File: src/rtl/ram_arb_pkg.sv
// Shared types and helpers for the RAM port arbiter.
package ram_arb_pkg;

    localparam int unsigned DEF_ADDR_WIDTH = 8;
    localparam int unsigned DEF_DATA_WIDTH = 32;
    // Wide enough for the largest supported requester count (8).
    localparam int unsigned IDX_WIDTH      = 3;

    typedef struct packed {
        logic                      valid;
        logic                      we;
        logic [IDX_WIDTH-1:0]      req_idx;
        logic [DEF_ADDR_WIDTH-1:0] addr;
        logic [DEF_DATA_WIDTH-1:0] wdata;
    } slot_t;

    function automatic int unsigned wrap_inc(input int unsigned idx, input int unsigned n);
        return (idx + 32'd1 >= n) ? 32'd0 : idx + 32'd1;
    endfunction

endpackage

File: src/rtl/ram_port_arbiter_if.sv
// Requester-side and RAM-side signal bundle of the RAM port arbiter.
interface ram_port_arbiter_if
    import ram_arb_pkg::*;
#(
    parameter int unsigned N_REQ      = 4,
    parameter int unsigned ADDR_WIDTH = DEF_ADDR_WIDTH,
    parameter int unsigned DATA_WIDTH = DEF_DATA_WIDTH
);

    logic [N_REQ-1:0]            req_valid;
    logic [N_REQ-1:0]            req_we;
    logic [N_REQ*ADDR_WIDTH-1:0] req_addr;
    logic [N_REQ*DATA_WIDTH-1:0] req_wdata;
    logic [N_REQ-1:0]            req_ready;
    logic [N_REQ-1:0]            rsp_valid;
    logic [N_REQ*DATA_WIDTH-1:0] rsp_rdata;

    logic [ADDR_WIDTH-1:0]       read_addr1;
    logic [ADDR_WIDTH-1:0]       read_addr2;
    logic [ADDR_WIDTH-1:0]       write_addr1;
    logic [ADDR_WIDTH-1:0]       write_addr2;
    logic [DATA_WIDTH-1:0]       write_data1;
    logic [DATA_WIDTH-1:0]       write_data2;
    logic                        pw1;
    logic                        pw2;
    logic [DATA_WIDTH-1:0]       read_data1;
    logic [DATA_WIDTH-1:0]       read_data2;

    modport slave (
        input  req_valid, req_we, req_addr, req_wdata, read_data1, read_data2,
        output req_ready, rsp_valid, rsp_rdata, read_addr1, read_addr2,
               write_addr1, write_addr2, write_data1, write_data2, pw1, pw2
    );

    modport master (
        output req_valid, req_we, req_addr, req_wdata, read_data1, read_data2,
        input  req_ready, rsp_valid, rsp_rdata, read_addr1, read_addr2,
               write_addr1, write_addr2, write_data1, write_data2, pw1, pw2
    );

endinterface

File: src/rtl/ram_arb_rr_pick.sv
// Round-robin selection of up to two requesters starting at rr_ptr.
module ram_arb_rr_pick #(
    parameter int unsigned N_REQ = 4,
    parameter int unsigned PW    = $clog2(N_REQ)
) (
    input  logic [N_REQ-1:0] req_valid,
    input  logic [PW-1:0]    rr_ptr,
    input  logic [N_REQ-1:0] conflict,
    output logic [PW-1:0]    idx1,
    output logic             vld1,
    output logic [PW-1:0]    idx2,
    output logic             vld2
);

    always_comb begin : pick_first
        logic [PW-1:0] j;
        j    = '0;
        idx1 = '0;
        vld1 = 1'b0;
        for (int unsigned k = 0; k < N_REQ; k++) begin
            j = PW'((32'(rr_ptr) + k) % N_REQ);
            if (!vld1 && req_valid[j]) begin
                vld1 = 1'b1;
                idx1 = j;
            end
        end
    end

    // Only the very next valid requester is a slot-2 candidate; a conflict leaves slot 2 empty.
    always_comb begin : pick_second
        logic [PW-1:0] j;
        logic          found;
        j     = '0;
        found = 1'b0;
        idx2  = '0;
        vld2  = 1'b0;
        for (int unsigned k = 1; k < N_REQ; k++) begin
            j = PW'((32'(idx1) + k) % N_REQ);
            if (vld1 && !found && req_valid[j]) begin
                found = 1'b1;
                if (!conflict[j]) begin
                    vld2 = 1'b1;
                    idx2 = j;
                end
            end
        end
    end

endmodule

File: src/rtl/ram_port_arbiter.sv
// Two-slot round-robin arbiter sharing a dual-read/dual-write RAM among N_REQ requesters.
// Optional per-requester grant counters when RAM_ARB_STATS_EN is defined.
module ram_port_arbiter
    import ram_arb_pkg::*;
#(
    parameter int unsigned N_REQ      = 4,
    parameter int unsigned ADDR_WIDTH = DEF_ADDR_WIDTH,
    parameter int unsigned DATA_WIDTH = DEF_DATA_WIDTH
) (
    input  logic                    clk,
    input  logic                    rst,
    ram_port_arbiter_if.slave       bus
`ifdef RAM_ARB_STATS_EN
    ,
    output logic [N_REQ*16-1:0]     grant_count
`endif
);

    localparam int unsigned PW = $clog2(N_REQ);

    logic [N_REQ-1:0][ADDR_WIDTH-1:0] addr_a;
    logic [N_REQ-1:0][DATA_WIDTH-1:0] wdata_a;
    logic [N_REQ-1:0][DATA_WIDTH-1:0] rdata_q, rdata_d;
    logic [N_REQ-1:0]                 rsp_valid_q, rsp_valid_d;
    logic [N_REQ-1:0]                 conflict, ready;
    logic [PW-1:0]                    rr_ptr_q, rr_ptr_d;
    logic [PW-1:0]                    idx1, idx2;
    logic                             vld1, vld2;
    slot_t                            s1, s2;

    assign addr_a        = bus.req_addr;
    assign wdata_a       = bus.req_wdata;
    assign bus.rsp_valid = rsp_valid_q;
    assign bus.rsp_rdata = rdata_q;
    assign bus.req_ready = ready;

    // A slot-2 candidate is blocked only when it and the slot-1 pick write the same address.
    always_comb begin
        conflict = '0;
        for (int i = 0; i < N_REQ; i++) begin
            conflict[i] = bus.req_we[i] && bus.req_we[idx1] && (addr_a[i] == addr_a[idx1]);
        end
    end

    ram_arb_rr_pick #(
        .N_REQ (N_REQ),
        .PW    (PW)
    ) u_pick (
        .req_valid (bus.req_valid),
        .rr_ptr    (rr_ptr_q),
        .conflict  (conflict),
        .idx1      (idx1),
        .vld1      (vld1),
        .idx2      (idx2),
        .vld2      (vld2)
    );

    always_comb begin
        s1         = '0;
        s2         = '0;
        s1.valid   = vld1 && !rst;
        s1.we      = bus.req_we[idx1];
        s1.req_idx = IDX_WIDTH'(idx1);
        s1.addr    = DEF_ADDR_WIDTH'(addr_a[idx1]);
        s1.wdata   = DEF_DATA_WIDTH'(wdata_a[idx1]);
        s2.valid   = vld2 && !rst;
        s2.we      = bus.req_we[idx2];
        s2.req_idx = IDX_WIDTH'(idx2);
        s2.addr    = DEF_ADDR_WIDTH'(addr_a[idx2]);
        s2.wdata   = DEF_DATA_WIDTH'(wdata_a[idx2]);

        bus.pw1         = s1.valid && s1.we;
        bus.pw2         = s2.valid && s2.we;
        bus.read_addr1  = (s1.valid && !s1.we) ? ADDR_WIDTH'(s1.addr) : '0;
        bus.read_addr2  = (s2.valid && !s2.we) ? ADDR_WIDTH'(s2.addr) : '0;
        bus.write_addr1 = bus.pw1 ? ADDR_WIDTH'(s1.addr) : '0;
        bus.write_addr2 = bus.pw2 ? ADDR_WIDTH'(s2.addr) : '0;
        bus.write_data1 = bus.pw1 ? DATA_WIDTH'(s1.wdata) : '0;
        bus.write_data2 = bus.pw2 ? DATA_WIDTH'(s2.wdata) : '0;

        ready = '0;
        for (int i = 0; i < N_REQ; i++) begin
            ready[i] = (s1.valid && idx1 == PW'(i)) || (s2.valid && idx2 == PW'(i));
        end
    end

    always_comb begin
        rr_ptr_d    = rr_ptr_q;
        rsp_valid_d = '0;
        rdata_d     = rdata_q;
        if (s2.valid) begin
            rr_ptr_d = PW'(wrap_inc(32'(idx2), N_REQ));
        end else if (s1.valid) begin
            rr_ptr_d = PW'(wrap_inc(32'(idx1), N_REQ));
        end
        for (int i = 0; i < N_REQ; i++) begin
            if (s1.valid && !s1.we && s1.req_idx == IDX_WIDTH'(i)) begin
                rsp_valid_d[i] = 1'b1;
                rdata_d[i]     = bus.read_data1;
            end
            if (s2.valid && !s2.we && s2.req_idx == IDX_WIDTH'(i)) begin
                rsp_valid_d[i] = 1'b1;
                rdata_d[i]     = bus.read_data2;
            end
        end
    end

    always_ff @(posedge clk or posedge rst) begin
        if (rst) begin
            rr_ptr_q    <= '0;
            rsp_valid_q <= '0;
            rdata_q     <= '0;
        end else begin
            rr_ptr_q    <= rr_ptr_d;
            rsp_valid_q <= rsp_valid_d;
            rdata_q     <= rdata_d;
        end
    end

`ifdef RAM_ARB_STATS_EN
    logic [N_REQ-1:0][15:0] cnt_q;

    always_ff @(posedge clk or posedge rst) begin
        if (rst) begin
            cnt_q <= '0;
        end else begin
            for (int i = 0; i < N_REQ; i++) begin
                if (ready[i] && cnt_q[i] != 16'hFFFF) begin
                    cnt_q[i] <= cnt_q[i] + 16'd1;
                end
            end
        end
    end

    assign grant_count = cnt_q;
`endif

endmodule

File: src/flat_wrapper.sv
// flat-port wrapper written by rule: the top's interface ports become plain ports
module ram_port_arbiter_flat import ram_arb_pkg::*;
#(
    parameter int unsigned N_REQ      = 4,
    parameter int unsigned ADDR_WIDTH = DEF_ADDR_WIDTH,
    parameter int unsigned DATA_WIDTH = DEF_DATA_WIDTH
)
  (clk, rst, bus_req_valid, bus_req_we, bus_req_addr, bus_req_wdata, bus_read_data1, bus_read_data2, bus_req_ready, bus_rsp_valid, bus_rsp_rdata, bus_read_addr1, bus_read_addr2, bus_write_addr1, bus_write_addr2, bus_write_data1, bus_write_data2, bus_pw1, bus_pw2);
  ram_port_arbiter_if #(.N_REQ(N_REQ), .ADDR_WIDTH(ADDR_WIDTH), .DATA_WIDTH(DATA_WIDTH)) bus_i ();
  input  logic clk;
  input  logic rst;
  input wire logic [$bits(bus_i.req_valid)-1:0] bus_req_valid;
  input wire logic [$bits(bus_i.req_we)-1:0] bus_req_we;
  input wire logic [$bits(bus_i.req_addr)-1:0] bus_req_addr;
  input wire logic [$bits(bus_i.req_wdata)-1:0] bus_req_wdata;
  input wire logic [$bits(bus_i.read_data1)-1:0] bus_read_data1;
  input wire logic [$bits(bus_i.read_data2)-1:0] bus_read_data2;
  output wire logic [$bits(bus_i.req_ready)-1:0] bus_req_ready;
  output wire logic [$bits(bus_i.rsp_valid)-1:0] bus_rsp_valid;
  output wire logic [$bits(bus_i.rsp_rdata)-1:0] bus_rsp_rdata;
  output wire logic [$bits(bus_i.read_addr1)-1:0] bus_read_addr1;
  output wire logic [$bits(bus_i.read_addr2)-1:0] bus_read_addr2;
  output wire logic [$bits(bus_i.write_addr1)-1:0] bus_write_addr1;
  output wire logic [$bits(bus_i.write_addr2)-1:0] bus_write_addr2;
  output wire logic [$bits(bus_i.write_data1)-1:0] bus_write_data1;
  output wire logic [$bits(bus_i.write_data2)-1:0] bus_write_data2;
  output wire logic [$bits(bus_i.pw1)-1:0] bus_pw1;
  output wire logic [$bits(bus_i.pw2)-1:0] bus_pw2;
  assign bus_i.req_valid = bus_req_valid;
  assign bus_i.req_we = bus_req_we;
  assign bus_i.req_addr = bus_req_addr;
  assign bus_i.req_wdata = bus_req_wdata;
  assign bus_i.read_data1 = bus_read_data1;
  assign bus_i.read_data2 = bus_read_data2;
  assign bus_req_ready = bus_i.req_ready;
  assign bus_rsp_valid = bus_i.rsp_valid;
  assign bus_rsp_rdata = bus_i.rsp_rdata;
  assign bus_read_addr1 = bus_i.read_addr1;
  assign bus_read_addr2 = bus_i.read_addr2;
  assign bus_write_addr1 = bus_i.write_addr1;
  assign bus_write_addr2 = bus_i.write_addr2;
  assign bus_write_data1 = bus_i.write_data1;
  assign bus_write_data2 = bus_i.write_data2;
  assign bus_pw1 = bus_i.pw1;
  assign bus_pw2 = bus_i.pw2;
  ram_port_arbiter #(.N_REQ(N_REQ), .ADDR_WIDTH(ADDR_WIDTH), .DATA_WIDTH(DATA_WIDTH)) u_core (.clk(clk), .rst(rst), .bus(bus_i));
endmodule
File: config.mk
export PLATFORM = asap7
export DESIGN_NAME = ram_port_arbiter_flat
export DESIGN_NICKNAME = d
export VERILOG_FILES = /design/src/rtl/ram_arb_pkg.sv /design/src/rtl/ram_port_arbiter_if.sv /design/src/rtl/ram_arb_rr_pick.sv /design/src/rtl/ram_port_arbiter.sv /design/src/flat_wrapper.sv
export SDC_FILE = /design/constraint.sdc
export NUM_CORES = 1
export LEC_CHECK = 0
export ABC_AREA = 1
export BUFFER_PORTS_ARGS = -buffer_cell BUFx3_ASAP7_75t_R
export CAP_MARGIN = 20
export CORE_UTILIZATION = 59
export CORNER = BC
export CTS_CLUSTER_DIAMETER = 50
export DETAILED_ROUTE_END_ITERATION = 7
export HOLD_SLACK_MARGIN = 10.0
export PLACE_DENSITY = 0.95
export SYNTH_ARGS = -nofsm -noshare
export SYNTH_HDL_FRONTEND = slang
export SYNTH_SLANG_ARGS = --single-unit
File: constraint.sdc
# times in ps, capacitances in fF
create_clock -name clk -period 1331 [get_ports clk]
set_clock_uncertainty 5 [all_clocks]
set_input_delay 266.2 -clock clk [delete_from_list [all_inputs] [get_ports clk]]
set_output_delay 266.2 -clock clk [all_outputs]
set_load 5 [all_outputs]
==> reports/metrics.csv <==
stage;metric;value;unit
cts;cts_setup_buffers;0;
run;drv.max_cap_violation_count;0;
timing;max_slew_margin;20.4;%
drt;m4_length;1170;µm
worst_hold_path;hold_path_depth;3;
die;dieWidth;20.9;µm
global_routing;track_usage;17.0;%
drt;route.m3.wl;3050;µm
die;initial_utilization;60.0;%
drt;wl_per_cell;2.56;µm
cts;path_clk_slew;11;ps
drt;num_vias;18500;
drt;wl_m2;1640;µm
setup_path;regToRegSetupSlack;478;ps
setup_path;cp.arrival;938;ps
timing;finalCritPeriodShare;90.9;%
cts;cts_resized;0;
placed_design;gp_congestion;0.644;
synthesis;netlist_area;210;µm²
run_status;status;finished clean;
drt;drtPass1Iterations;7;
worst_hold_path;hp-class;reg -> reg;
cts;cts_sinks;134;
die;rows;69;
cts;cts-root-buf;BUFx4;
cts;cts_buffer_depth;2;
timing;worst_pin_slew;255;ps
timing;drv_slew;0;
timing;fmax;827;MHz
drt;avgViaCountPerCell;7.60;
cts;clock_latency;64;ps
setup_path;cp-start-kind;primary input;
drt;drtIter0Drc;514;
timing;rsz0062_at_grt;false;
setup_path;r2r_start;u_core.rr_ptr_q[0];
finish;postLayoutCellArea;258;µm²
setup_path;worstPathRequired;1060;ps
die;coreArea;350;µm²
cts;cts_hold_buf;0;
die;die_area;436;µm²
finish;n_antenna_cell;0;
drt;ant_nets;0;
synthesis;synth.area.top_cells;DFFASRHQNx1 24%, NOR2x1 15%, NAND3x1 12%;
timing;finalSetupTns;0;ps
cts;cts_tree;done;
timing;min_period;1209;ps
setup_path;criticalPathCategory;in -> out;
finish;synthToLayoutAreaGrowth;22.6;%
drt;drc_errors;0;
finish;n_fill_cell;1531;
die;dieHeight;20.9;µm
worst_hold_path;whs_endpoint;u_core.bus.rsp_rdata[40];
cts;cts-buffers-inserted;17;
timing;setup_viol;0;
synthesis;yosys.area.top_type;DFFASRHQNx1;
die;ioPinCount;468;
synthesis;synth_warnings;1;
setup_path;timing.rr.end;u_core.bus.rsp_rdata[69];
finish;drive_gt1_share;27.8;%
global_routing;grt_max_degree;83;
global_routing;grt_pass1_wl;9420;µm
finish;seq_area;50.8;µm²
placed_design;placed_cell_area;252;µm²
setup_path;cp-end-kind;output port;
global_routing;grt_overflow;0;
cts;htree_num_levels;4;
setup_path;critPathMaxFanout;28;
synthesis;netlist.area_leader.share;24.2;%
finish;multi_input_area;138;µm²
finish;fin_nets;2517;
synthesis;avgSynthCellArea;0.119;µm²
global_routing;grt_pass1_vias;17700;
worst_hold_path;hp-start;u_core.bus.rsp_rdata[40];
timing;hold_violations;0;
drt;postRouteWirelength;6240;µm
placed_design;place_hpwl;4600;µm
synthesis;yosysSeqAreaShare;24.2;%
synthesis;synth-seq-cells;134;
synthesis;netlist_instances;1769;
synthesis;synth_cell_types;34;
setup_path;rr_worst_depth;26;
placed_design;portBuffers;467;
## critical path, cell delays in order
cell and delay [ps]:
BUFx3 14, NOR2x1 13, NOR2x1 25, NOR2x1 19, OAI21x1 12, NAND2x2 34
OAI21x1 58, BUFx6f 37, NAND2x1 18, AOI21x1 15, OR2x2 32, XNOR2x2 23
NAND3x1 11, NOR2x1 14, NAND2x1 21, NOR2x1 12, NOR2x1 15, AOI21x1 11
AOI21x1 51, NAND2x1 14, AOI21x1 33, NOR2x2 19, NAND2x2 59, INVx3 35
OA21x2 23, BUFx3 17
## worst max-delay path by stage
| stage | startpoint | end | slack (ps) |
|---|---|---|---|
| global route | bus_req_valid[0] | bus_write_data2[21] | 103 |
| floorplan | rst | bus_write_data2[15] | 327 |
| finish | bus_req_valid[0] | bus_write_data2[21] | 122 |
| CTS | bus_req_valid[0] | bus_write_data2[21] | 139 |
| global placement | bus_req_valid[0] | bus_write_data2[1] | 153 |
| detailed placement | bus_req_valid[0] | bus_write_data2[21] | 140 |
## layout make-up
class / count / share of cell area [%]
Multi-Input combinational cell: 1279 / 53.5
Tap cell: 138 / 1.56
Timing Repair Buffer: 487 / 16.9
Inverter: 230 / 3.97
Clock inverter: 9 / 0.289
Clock buffer: 23 / 1.81
Tie cell: 134 / 2.28
Sequential cell: 134 / 19.7
## layout by cell type (no fill, tap or decap), drive strengths merged
master,instances
BUF,510
NOR2,356
NAND2,248
INV,239
AND3,161
NAND3,157
DFFASRHQN,134
TIEHI,134
AO22,97
AOI21,64
OAI21,51
OA21,48
XOR2,26
AOI221,20
AND2,19
AO21,12
AND4,5
NOR3,4
XNOR2,2
AOI211,2
OA22,2
OR3,2
OR2,1
AOI22,1
OR4,1
## cells by family (layout without fill, tap and decap cells)
group | count (synthesis) | count (layout) | share of synthesized area [%]
AO/OA/AOI/OAI | 297 | 297 | 17.6
XOR/XNOR | 28 | 28 | 2.14
buffers and inverters | 355 | 749 | 10.2
flip-flops | 134 | 134 | 24.2
other | 1 | 134 | 0.0208
AND/OR/NAND/NOR | 954 | 954 | 45.8
## per-stage QoR
step	util [%]	worst slack, ps	hold WS (ps)	instances
finish	73.6	122	48.3	2434
floorplan	-	327	61.9	1902
CTS	73.5	139	48.4	2433
global placement	71.8	153	47.6	2399
global route	73.6	103	49.8	2434
detailed placement	71.9	140	47.6	2401
## state kept, by name (all words and copies together) (netlist names)
register	flops
u_core.bus.rsp_rdata	128
u_core.bus.rsp_valid	4
u_core.rr_ptr_q	2
## layer usage
metal	part of all wire (%)	vias to the layer above	track usage, %
M2	26	9483	33.1
M5	5.9	8	6.05
M6	0.064	4	0
M1	-	6629	-
M4	19	384	8.57
M3	49	1981	35.4
M7	0.064	-	0.117
## Yosys cell counts
library cell and instances:
DFFASRHQNx1 134, OA21x2 48, BUFx6f 15, AOI21x1 64, OA22x2 2, INVx4 1
NAND3x2 2, BUFx12f 2, AND3x1 161, XOR2x2 26, AO21x1 12, NOR3x1 4
OR2x2 1, NOR2x2 5, AOI22x1 1, NOR2x1 351, NAND3x1 155, BUFx4f 14
AND2x2 19, BUFx2 88, TIEHIx1 1, NAND2x2 8, INVx1 226, NAND2x1 240
AND4x1 5, BUFx3 6, AOI211x1 2, AOI221x1 20, OR3x1 2, XNOR2x2 2
AO22x1 97, INVx3 3, OR4x1 1, OAI21x1 51
Power is not shown: default switching activity piles up to over one toggle a cycle in this logic, so the estimate is an artifact.
